`src/rtl/nand_gate.sv`:
```
// rtl/nand_gate.sv - bitwise 2-input NAND with registered copy, self-check and truth-table coverage
module nand_gate #(
    parameter int WIDTH   = 1,
    parameter bit REG_OUT = 1'b1
) (
    input  logic               clk,
    input  logic               reset,
    input  logic [WIDTH-1:0]   a,
    input  logic [WIDTH-1:0]   b,
    output logic [WIDTH-1:0]   out,
    output logic [WIDTH-1:0]   out_q,
    output logic [4*WIDTH-1:0] seen,
    output logic               cov_full,
    output logic               mismatch
);

    // Functional gate: never clocked, never gated, unaffected by reset
    assign out = ~(a & b);

    logic [4*WIDTH-1:0] w_hit;
    logic [4*WIDTH-1:0] r_seen;

    // One-hot decode of the {a,b} combination present on each lane
    genvar g;
    generate
        for (g = 0; g < WIDTH; g++) begin : g_hit
            assign w_hit[g*4 + 0] = ~a[g] & ~b[g];
            assign w_hit[g*4 + 1] = ~a[g] &  b[g];
            assign w_hit[g*4 + 2] =  a[g] & ~b[g];
            assign w_hit[g*4 + 3] =  a[g] &  b[g];
        end
    endgenerate

    // Sticky coverage accumulation; reset wins over a same-cycle set
    always_ff @(posedge clk) begin
        if (reset) begin
            r_seen <= '0;
        end else begin
            r_seen <= r_seen | w_hit;
        end
    end

    assign seen     = r_seen;
    assign cov_full = &r_seen;

    generate
        if (REG_OUT) begin : g_reg
            logic [WIDTH-1:0] r_out_q;
            logic [WIDTH-1:0] r_chk;
            logic             r_mismatch;

            // Registered copy of out; all-ones is the NAND of idle 00 inputs
            always_ff @(posedge clk) begin
                if (reset) begin
                    r_out_q <= '1;
                end else begin
                    r_out_q <= out;
                end
            end

            // Reference register built through De Morgan so it does not share the out path
            always_ff @(posedge clk) begin
                if (reset) begin
                    r_chk <= '1;
                end else begin
                    r_chk <= ~a | ~b;
                end
            end

            // Sticky flag raised on any disagreement between out_q and the reference
            always_ff @(posedge clk) begin
                if (reset) begin
                    r_mismatch <= 1'b0;
                end else if (r_out_q != r_chk) begin
                    r_mismatch <= 1'b1;
                end
            end

            assign out_q    = r_out_q;
            assign mismatch = r_mismatch;
        end else begin : g_noreg
            assign out_q    = '1;
            assign mismatch = 1'b0;
        end
    endgenerate

endmodule

```
`config.mk`:
```
export PLATFORM = ihp-sg13g2
export DESIGN_NAME = nand_gate
export DESIGN_NICKNAME = d
export VERILOG_FILES = /design/src/rtl/nand_gate.sv
export SDC_FILE = /design/constraint.sdc
export NUM_CORES = 1
export LEC_CHECK = 0
export BUFFER_PORTS_ARGS = -buffer_cell sg13g2_buf_2
export CAP_MARGIN = 20
export CORE_AREA = 18 18 81 84
export DETAILED_ROUTE_END_ITERATION = 8
export DIE_AREA = 0 0 99 102
export GPL_ROUTABILITY_DRIVEN = 0
export SLEW_MARGIN = 20
export SYNTH_ARGS = -nofsm -noshare
export SYNTH_HDL_FRONTEND = slang
export SYNTH_SLANG_ARGS = --single-unit
```
`constraint.sdc`:
```
create_clock -name clk -period 0.8 [get_ports clk]
set_input_delay 0.04 -clock clk [delete_from_list [all_inputs] [get_ports clk]]
set_output_delay 0.04 -clock clk [all_outputs]
set_load 0.1 [all_outputs]
```
==> results.md, run 1 <==
- Status: complete, no violations
- Clock Power Share: 0.227
- CP max-delay cell: dfrbpq_2
- Diode count: 0
- Initial Utilization: 0.1000
- Skew final: 0 ps
- Commonest cells after routing, fill and taps aside: 12 x buf_2, 5 x tiehi, 4 x dfrbpq_2
- Critical Path RT: 760 ps
- CTS tree: done
- Final Core Density: 0.1471
- Top Ports: 12
- Switching Share: 0.2606
- DP HPWL: 745.5 um
- Die area: 0.01010 mm2
- Final Hold Viols: 0
- Global route total overflow: 0
- Net Sw Power: roughly 160 uW
- Sequential share of power: 0.585
- Peak VDD IR: 3749 uV
- Pleak: around 0.21 uW
- Largest net degree at the start of global routing: 6
- R2R setup slack: 320 ps
- Port buffer count: 10
- Detail Route Antenna Nets: 0
- PwrDens: 1042 mW/mm2
- WL final: 886 um
- Worst-Skew Late Latency: ~140 ps
- CP Capture Type: output port
- Fmax: 1.350 GHz
- Core area: about 0.004 mm2
- Logic pwr share: 0.188
- Synthesized cell area: ~400 um2
- Vias in the first global route: 196
- Max Root-Sink Buffers: 2
- HP Class: in -> reg
- First-pass GRT wire length: about 1300 um
- Initial antenna violation count: 0
- Overall Power: about 610 uW
- Yosys warnings: 1
- Max Cap Viol: 0
- Total Routing Usage GR: 0.01408
- Post-synthesis sequential area ratio: 0.6109
- Place WS: 149.8 ps
- Most common cell after layout, fill and taps aside: buf_2
- Drt via density: 4.220
- Avg Cell Area, Syn: approximately 18 um2
- CP arrival: approximately 700 ps
- Synth cell types: 12
- Die X: 99 um
- Crit-path cells: inv_4 -> nor4_2 -> buf_8
- CP max FO: 2
- Worst hold margin: 36.54 ps
- Max-fanout violation count: 0
- Share of post-route cells with drive strength above 1: 0.5610
- Post-route minimum period: 741.0 ps
- RSZ-0062 raised after global routing: true
- CP Launch Type: register
- Layout Nets: 46
- Tightest Pin Transition: 218.0 ps
- Worst path max stage delay: 200 ps
- DRC: 0
- WL/cell: 21.61 um
- Setup ws final: 59.02 ps
- FP Rows: 17
- Mapped Cells: 22
- Iteration-0 DRC Markers: 24
- Post-synthesis register bit count: 5
- Clk slew on worst S/H paths: 40 ps
- CTS sink cnt: 5
- Clock Tree Root: buf_2
- Tapcells: 0
- Die Span Y: 102 um
- Drt pass-1 iters: 2
- Final Max Slew Viols: 0
- Period utilization: 0.9262
- Setup TNS: 0 ps
- Area Growth Syn to Fin: 47.06%
- Total clock buffers created by CTS: 3
- Internal power: 454.1 uW
- Max_slew headroom: 0.9131
- H-tree levels: 1
- Endpoints failing setup: 0
- Crit Path Class: reg -> out
- Vias: roughly 170
## sequential cells by signal, indices dropped and copies added, names as in the netlist
name         flops
seen             4
g_reg.r_chk      1
## per-stage QoR
step / cells / area [um2]
2_1_floorplan: 26 / 440.9
3_3_place_gp: 35 / 524.4
3_5_place_dp: 35 / 524.4
4_1_cts: 39 / 562.5
5_1_grt: 41 / 589.7
6_report: 41 / 589.7
## cell type report
cell class	count	area, um2
sequential	5	252.2
fill	311	3420
multi-input combinational	10	110.7
tie	6	43.55
timing repair buffer	12	119.8
clock buffer	3	27.22
clock inverter	1	5.443
inverter	4	30.84
## power by group through the flow
stage	registers [uW]	logic (uW)	clock network (uW)
after floorplan	413	36.6	0
after global placement	361	112	0
after detailed placement	362	113	0
after CTS	359	114	143
after global routing	360	124	159
final	359	116	139
## synthesized netlist by cell type, drive strengths merged
library cell	n	share of area
nor4	1	0.054
dfrbpq	5	0.61
or2	2	0.045
buf	1	0.018
nand2	1	0.027
inv	4	0.059
nand2b	2	0.045
tielo	1	0.018
a21oi	4	0.10
tiehi	1	0.018
## cell families after synthesis
family / after synthesis / share of synthesized area
other cells: 2 / 0.03620
compound gates: 4 / 0.1041
buf+inv: 5 / 0.07692
simple gates: 6 / 0.1719
flops: 5 / 0.6109
## metal layers
layer / vias to the layer above / GRT usage / wire [um]
Metal4: 0 / 0 / 0
Metal3: 0 / 0.01970 / 404
Metal2: 72 / 0.03855 / 482
Metal5: - / 0 / 0
Metal1: 101 / - / -
## critical path, delay by kind of cell, from the launching register on
family,cells,cell delay (ps)
DFF,1,200
buffers and inverters,2,180
and+or+nand+nor,1,170
## timing repair
action | 4_1_cts | 5_1_grt
setup endpoints to repair | 1 | 1
resized for setup | 1 | 2
hold buffers | 0 | 0
pin swaps | 0 | 1
setup buffers | 0 | 2
## worst paths after layout
check | startpoint | end | cells past startpoint
worst min register to register | seen[0] | seen[0] | 2
worst min-delay path | reset | seen[0] | 2
worst max-delay path | seen[2] | cov_full | 3
worst max register to register | seen[2] | seen[2] | 3
Note: power is estimated with default switching activity, not from simulation.
==> inputs of run 2 (changes only) <==
--- a/config.mk
+++ b/config.mk
@@ -5,13 +5,14 @@
 export SDC_FILE = /design/constraint.sdc
 export NUM_CORES = 1
 export LEC_CHECK = 0
+export ABC_AREA = 1
 export BUFFER_PORTS_ARGS = -buffer_cell sg13g2_buf_2
 export CAP_MARGIN = 20
 export CORE_AREA = 18 18 81 84
 export DETAILED_ROUTE_END_ITERATION = 8
 export DIE_AREA = 0 0 99 102
 export GPL_ROUTABILITY_DRIVEN = 0
-export SLEW_MARGIN = 20
+export SLEW_MARGIN = 10
 export SYNTH_ARGS = -nofsm -noshare
 export SYNTH_HDL_FRONTEND = slang
 export SYNTH_SLANG_ARGS = --single-unit
==> run 2 against run 1 <==
Net effect: via count decreased by 2.3%; critical path type unchanged; core utilization decreased by 0.68 points; sequential power about the same; non-clock buffer count decreased by 2; die area unchanged; critical endpoint unchanged; global-route usage decreased by 0.10 points; clock-buffer cell count unchanged; synthesized cell count increased by 14%; first-iteration DRC count increased by 50%; sequential cell count unchanged; critical path depth unchanged; highest routed layer is now Metal4; synthesized area decreased by 1.8%.
==> results.md, run 2 <==
- Post-synth top cells: 5 x dfrbpq_1, 5 x inv_1, 3 x a21oi_1, 3 x nand2_1, 3 x nor2_1
- Prevailing post-synth register cell: dfrbpq_1
- Area Growth Syn to Fin: 42.86%
- Worst hold margin: 35.42 ps (-1.122 ps)
- Status: complete, no violations
- Vias in the first global route: 170 (-13%)
- WL final: 880 um (-0.68%)
- Footprint of the multi-input gates: 110.7 um2 (unchanged)
- Initial antenna violation count: 0 (unchanged)
- Synth top area share: 0.6221 (+0.01126)
- Skew final: 0 ps (unchanged)
- Layout Nets: 47 (+2.2%)
- FF/Latch Area: 252.2 um2 (unchanged)
- Critical Path RT: 760 ps (about the same)
- Most common cell after layout, fill and taps aside: buf_2
- Pleak: 0.2158 uW (+1.4%)
- Crit-path cells: nand2_2 -> nor3_2 -> buf_4
- CTS tree: done
- Post-DP Area: 524.4 um2 (unchanged)
- Synth top area cells: dfrbpq_1 62%, inv_1 6.9%, a21oi_1 6.9%, nand2_1 5.5%, nor2_1 5.5%
- Commonest cells after routing, fill and taps aside: 12 x buf_2, 6 x inv_1, 5 x tiehi
- Buf/Inv on CP: 1 (-1)
- FP Rows: 17 (unchanged)
- Delay-heaviest family, CP: flip-flops
- Synth cell types: 11 (-1)
- Post-synthesis sequential area ratio: 0.6221 (+0.01126)
- Drt via density: 4.024 (-4.6%)
- Metal2 Usage GRT: 0.03996 (+0.001410)
- Final Max Slew Viols: 0 (unchanged)
- Metal3 Use GR: 0.01486 (-0.004831)
- CP max FO: 3 (+1)
- Max reg flops: 4 (unchanged)
- Avg Cell Area, Syn: 15.75 um2 (-14%)
- GR peak layer: Metal2
- CP Capture Type: output port
- Share of post-route cells with drive strength above 1: 0.4762 (-0.08479)
- Global route total overflow: 0 (unchanged)
- Initial Utilization: 0.09819 (-0.001810)
- Hold Path Sink: seen[2]
- Max Root-Sink Buffers: 2 (unchanged)
- Drt pass-1 iters: 4 (+2)
- Post-route minimum period: 722.3 ps (-18.69 ps)
- Largest net degree at the start of global routing: 6 (unchanged)
- Worst Hold Launch: reset
- Endpoints failing setup: 0 (unchanged)
- CP arrival: 680 ps (-20 ps)
- Iteration-0 DRC Markers: 36 (+50%)
- WL/cell: 20.95 um (-3.0%)
- Die area: 0.01010 mm2 (unchanged)
- First-pass GRT wire length: 1209 um (-7.7%)
- Clock Tree Root: buf_2
- Port buffer count: 10 (unchanged)
- CTS Hold Bufs: 0 (unchanged)
- Metal3 wire length: 302 um (-25%)
- HP Class: in -> reg
- Die X: 99 um (unchanged)
- Die Span Y: 102 um (unchanged)
- PwrDens: 1082 mW/mm2 (+3.8%)
- Fillers: 306 (-1.6%)
- Synthesized cell area: 393.7 um2 (-1.8%)
- GRT Metal4 Usage: 0 (unchanged)
- Wire length on Metal2: 567 um (+18%)
- Post-synthesis register bit count: 5 (unchanged)
- Max Cap Viol: 0 (unchanged)
- Largest area contributor in the netlist: dfrbpq_1
- Reg2reg end: seen[1]
- Setup ws final: 77.71 ps (+18.69 ps)
- Reg2reg start: seen[1]
- H-tree levels: 1 (unchanged)
- Worst reg2reg path depth: 2 (-1)
- Tapcells: 0 (unchanged)
- Final instance area: 562.5 um2 (-4.6%)
- Crit Path Class: reg -> out
- Final Core Density: 0.1403 (-0.006788)
- Peak VDD IR: 510.4 uV (-86%)
- Overall Power: 608.4 uW (-0.97%)
- CP Launch Type: register
- R2R setup slack: 360 ps (+40 ps)
- Detail Route Antenna Nets: 0 (unchanged)
- Final Hold Viols: 0 (unchanged)
- Mapped Cells: 25 (+14%)
- Worst path max stage delay: 200 ps (about the same)
- Max-fanout violation count: 0 (unchanged)
- Hold depth: 2 (unchanged)
- Diode count: 0 (unchanged)
- Period utilization: 0.9029 (-0.02336)
- Total Routing Usage GR: 0.01304 (-0.001043)
- WL Metal4: 11 um (+11 um)
- Clk slew on worst S/H paths: 40 ps (about the same)
- Tightest Pin Transition: 218.9 ps (+0.9120 ps)
- CP max-delay cell: dfrbpq_2
- Yosys warnings: 1 (unchanged)
- Worst-Skew Late Latency: 140 ps (about the same)
- RSZ-0062 raised after global routing: false
- Top Ports: 12 (unchanged)
- Fmax: 1.384 GHz (+2.6%)
- Core area: 0.004010 mm2 (unchanged)
- Total clock buffers created by CTS: 3 (unchanged)
- Place WS: 196.9 ps (+47.16 ps)
- Vias: 169 (-2.3%)
- DRC: 0 (unchanged)
- CTS sink cnt: 5 (unchanged)
- Max_slew headroom: 0.9127 (about the same)
-- run 2: cell count changes in the layout (fill, tap and decap cells not counted), moves of 2 or more --
cell      previous run  this run
nand2b_1             2         0
buf_1                2         0
nand2_1              0         2
nor2_1               0         3
inv_1                2         6
inv_2                2         0
-- run 2: area by class of cell --
cell class              count  area share
flip-flops and latches      5      0.4484
multi-input cells          12      0.1968
repair buffers             10      0.1710
tie cells                   6     0.07742
clock buffers               3     0.04839
inverters                   5     0.04839
clock inverters             1    0.009677
-- run 2: stage by stage --
| stage | TNS, ps | instances |
|---|---|---|
| 3_3_place_gp | 0 | 38 |
| 2_1_floorplan | -168.2 | 29 |
| 3_5_place_dp | 0 | 38 |
| 6_report | 0 | 42 |
| 5_1_grt | 0 | 42 |
| 4_1_cts | 0 | 42 |
-- run 2: worst max path at each step --
stage | start | endpoint | depth (start not counted)
6_report | seen[3] | cov_full | 3
5_1_grt | seen[3] | cov_full | 3
4_1_cts | seen[3] | cov_full | 3
3_5_place_dp | seen[3] | cov_full | 3
2_1_floorplan | seen[3] | cov_full | 2
3_3_place_gp | seen[0] | cov_full | 3
-- run 2: cell families after synthesis --
| logic type | count (synthesis) | synth area share |
|---|---|---|
| AOI/OAI and AO/OA | 3 | 0.06912 |
| buffers and inverters | 6 | 0.08756 |
| DFF | 5 | 0.6221 |
| other | 2 | 0.03687 |
| and+or+nand+nor | 9 | 0.1843 |
-- run 2: where the power goes --
group          internal (uW)  switching, uW
clock                   77.2           62.8
sequential               354           5.54
combinational           18.9           90.0
-- run 2: timing repair --
action | CTS | global route
setup buffers | 0 | 0
setup endpoints to repair | 0 | 1
gates resized for setup | 0 | 1
-- run 2: layer usage --
layer   share of wire  up-vias
Metal1              -      104
Metal2           0.64       62
Metal3           0.34        3
Metal4          0.013        0
Metal5              0        -
==> inputs of run 3 (changes only) <==
--- a/config.mk
+++ b/config.mk
@@ -6,6 +6,7 @@
 export NUM_CORES = 1
 export LEC_CHECK = 0
 export ABC_AREA = 1
+export ABC_CLOCK_PERIOD_IN_PS = 900
 export BUFFER_PORTS_ARGS = -buffer_cell sg13g2_buf_2
 export CAP_MARGIN = 20
 export CORE_AREA = 18 18 81 84
==> constraint.sdc (replaced) <==
create_clock -name clk -period 0.9 [get_ports clk]
set_input_delay 0.045 -clock clk [delete_from_list [all_inputs] [get_ports clk]]
set_output_delay 0.045 -clock clk [all_outputs]
set_load 0.1 [all_outputs]
==> run 3 against run 2 <==
Net effect: global-route usage is 0.073 points lower; non-clock buffer count stayed put; die area stayed put; first-iteration DRC count is 39% lower; sequential cell count stayed put; power is 12% lower; sequential share of layout area is 0.44 points higher; design area is 0.97% lower; setup slack better by 81 ps.
==> results.md, run 3 (synthesized netlist as in run 2, its figures left out) <==
- Switching Share: 0.2557 (-0.004551)
- Vias in the first global route: 188 (+11%)
- Pleak: 0.2160 uW (+0.10%)
- RSZ-0062 raised after global routing: false
- Period utilization: 0.8238
- Clk slew on worst S/H paths: 40 ps (about the same)
- Net Sw Power: 137.4 uW (-13%)
- Max Root-Sink Buffers: 2 (unchanged)
- DP HPWL: 703 um
- First-pass GRT wire length: 1231 um (+1.8%)
- Die area: 0.01010 mm2 (unchanged)
- # resized after CTS: 0 (unchanged)
- Detail Route Antenna Nets: 0 (unchanged)
- Post-route minimum period: 741.4 ps
- Core area: 0.004010 mm2 (unchanged)
- Total Routing Usage GR: 0.01231 (-0.0007301)
- Wire length on Metal2: 509 um (-10%)
- CP Launch Type: register
- Final Hold Viols: 0 (unchanged)
- Final instance area: 557.0 um2 (-0.97%)
- Clock Power Share: 0.226 (-0.004)
- Worst hold margin: 44.13 ps (+8.707 ps)
- Port buffer count: 10 (unchanged)
- Die X: 99 um (unchanged)
- Top Ports: 12 (unchanged)
- Final Max Slew Viols: 0 (unchanged)
- CTS tree: done
- Sequential share of power: 0.594 (+0.003)
- Internal power: 399.8 uW (-11%)
- Max reg flops: 4 (unchanged)
- Share of post-route cells with drive strength above 1: 0.4762 (unchanged)
- Die Span Y: 102 um (unchanged)
- Layout Nets: 47 (unchanged)
- Initial Utilization: 0.09819 (unchanged)
- Initial antenna violation count: 0 (unchanged)
- Overall Power: 537.4 uW (-12%)
- Largest net degree at the start of global routing: 6 (unchanged)
- WL Metal4: 0 um (-100%)
- Hold depth: 2 (unchanged)
- Tapcells: 0 (unchanged)
- CP Capture Type: output port
- Tightest Pin Transition: 220.2 ps (+1.313 ps)
- Worst-Skew Late Latency: 140 ps (about the same)
- CP arrival: 700 ps (+20 ps)
- Post-DP Area: 524.4 um2 (unchanged)
- Clock Tree Root: buf_2
- WL final: 803 um (-8.8%)
- Crit Path Class: reg -> out
- Global route total overflow: 0 (unchanged)
- Max Cap Viol: 0 (unchanged)
- Worst reg2reg path depth: 2 (unchanged)
- Commonest cells after routing, fill and taps aside: 13 x buf_2, 6 x inv_1, 5 x tiehi
- H-tree levels: 1 (unchanged)
- Logic pwr share: 0.180 (about the same)
- Endpoints failing setup: 0 (unchanged)
- Diode count: 0 (unchanged)
- Fillers: 307 (+0.33%)
- CTS sink cnt: 5 (unchanged)
- WL/cell: 19.12 um (-8.7%)
- Total clock buffers created by CTS: 3 (unchanged)
- Peak VDD IR: 379.6 uV (-26%)
- Drt pass-1 iters: 3 (-1)
- Vias: 164 (-3.0%)
- Area Growth Syn to Fin: 41.47%
- Critical Path RT: 850 ps (+90 ps)
- Metal3 wire length: 294 um (-2.6%)
- CP max FO: 3 (unchanged)
- R2R setup slack: 470 ps (+110 ps)
- Most common cell after layout, fill and taps aside: buf_2
- CTS Hold Bufs: 0 (unchanged)
- Max_slew headroom: 0.9122 (about the same)
- Postcts setup bufs: 0 (unchanged)
- Fmax: ~1.3 GHz
- Max-fanout violation count: 0 (unchanged)
- Skew final: 0 ps (unchanged)
- HP Class: in -> reg
- FP Rows: 17 (unchanged)
- Status: complete, no violations
- PwrDens: 964.8 mW/mm2 (-11%)
- Iteration-0 DRC Markers: 22 (-39%)
- Drt via density: 3.905 (-3.0%)
- DRC: 0 (unchanged)
-- run 3: layout make-up --
| cell class | instances | area, um2 | area share |
|---|---|---|---|
| multi-input cells | 12 | 110.7 | 0.1987 |
| tie cells | 6 | 43.55 | 0.07818 |
| inverters | 5 | 27.22 | 0.04886 |
| clock buffers | 3 | 27.22 | 0.04886 |
| repair buffers | 10 | 90.72 | 0.1629 |
| flip-flops and latches | 5 | 252.2 | 0.4528 |
| clock inverters | 1 | 5.443 | 0.009772 |
-- run 3: layer usage --
layer / part of all wire / GRT usage
Metal2: 0.63 / 0.03573
Metal3: 0.37 / 0.01561
Metal4: 0 / 0
Metal5: 0 / 0
-- run 3: through the flow --
step                utilization  TNS [ps]  std cells  worst slack (ps)
floorplan                     -    -73.19         29            -73.19
global placement         0.1308         0         38             316.8
detailed placement       0.1308         0         38             313.6
CTS                      0.1389         0         42             150.6
global route             0.1389         0         42             116.7
finish                   0.1389         0         42             158.6
-- run 3: path summary, 6_finish.rpt --
check / from / to
hold reg to reg: seen[3] / seen[3]
hold / removal: reset / seen[3]
setup / recovery: seen[3] / cov_full
setup reg to reg: seen[1] / seen[1]
-- run 3: critical path, cell delays in order (launching register included) --
cell      delay [ps]
dfrbpq_2         200
nand2_2           50
nor3_2            80
buf_2            220
-- run 3: power groups by stage --
stage          clock, uW  combinational, uW  sequential, uW
3_5_place_dp           0               97.3             322
5_1_grt              136                103             320
6_report             122               96.6             319
4_1_cts              123               97.4             319
2_1_floorplan          0               29.8             367
3_3_place_gp           0               96.4             322
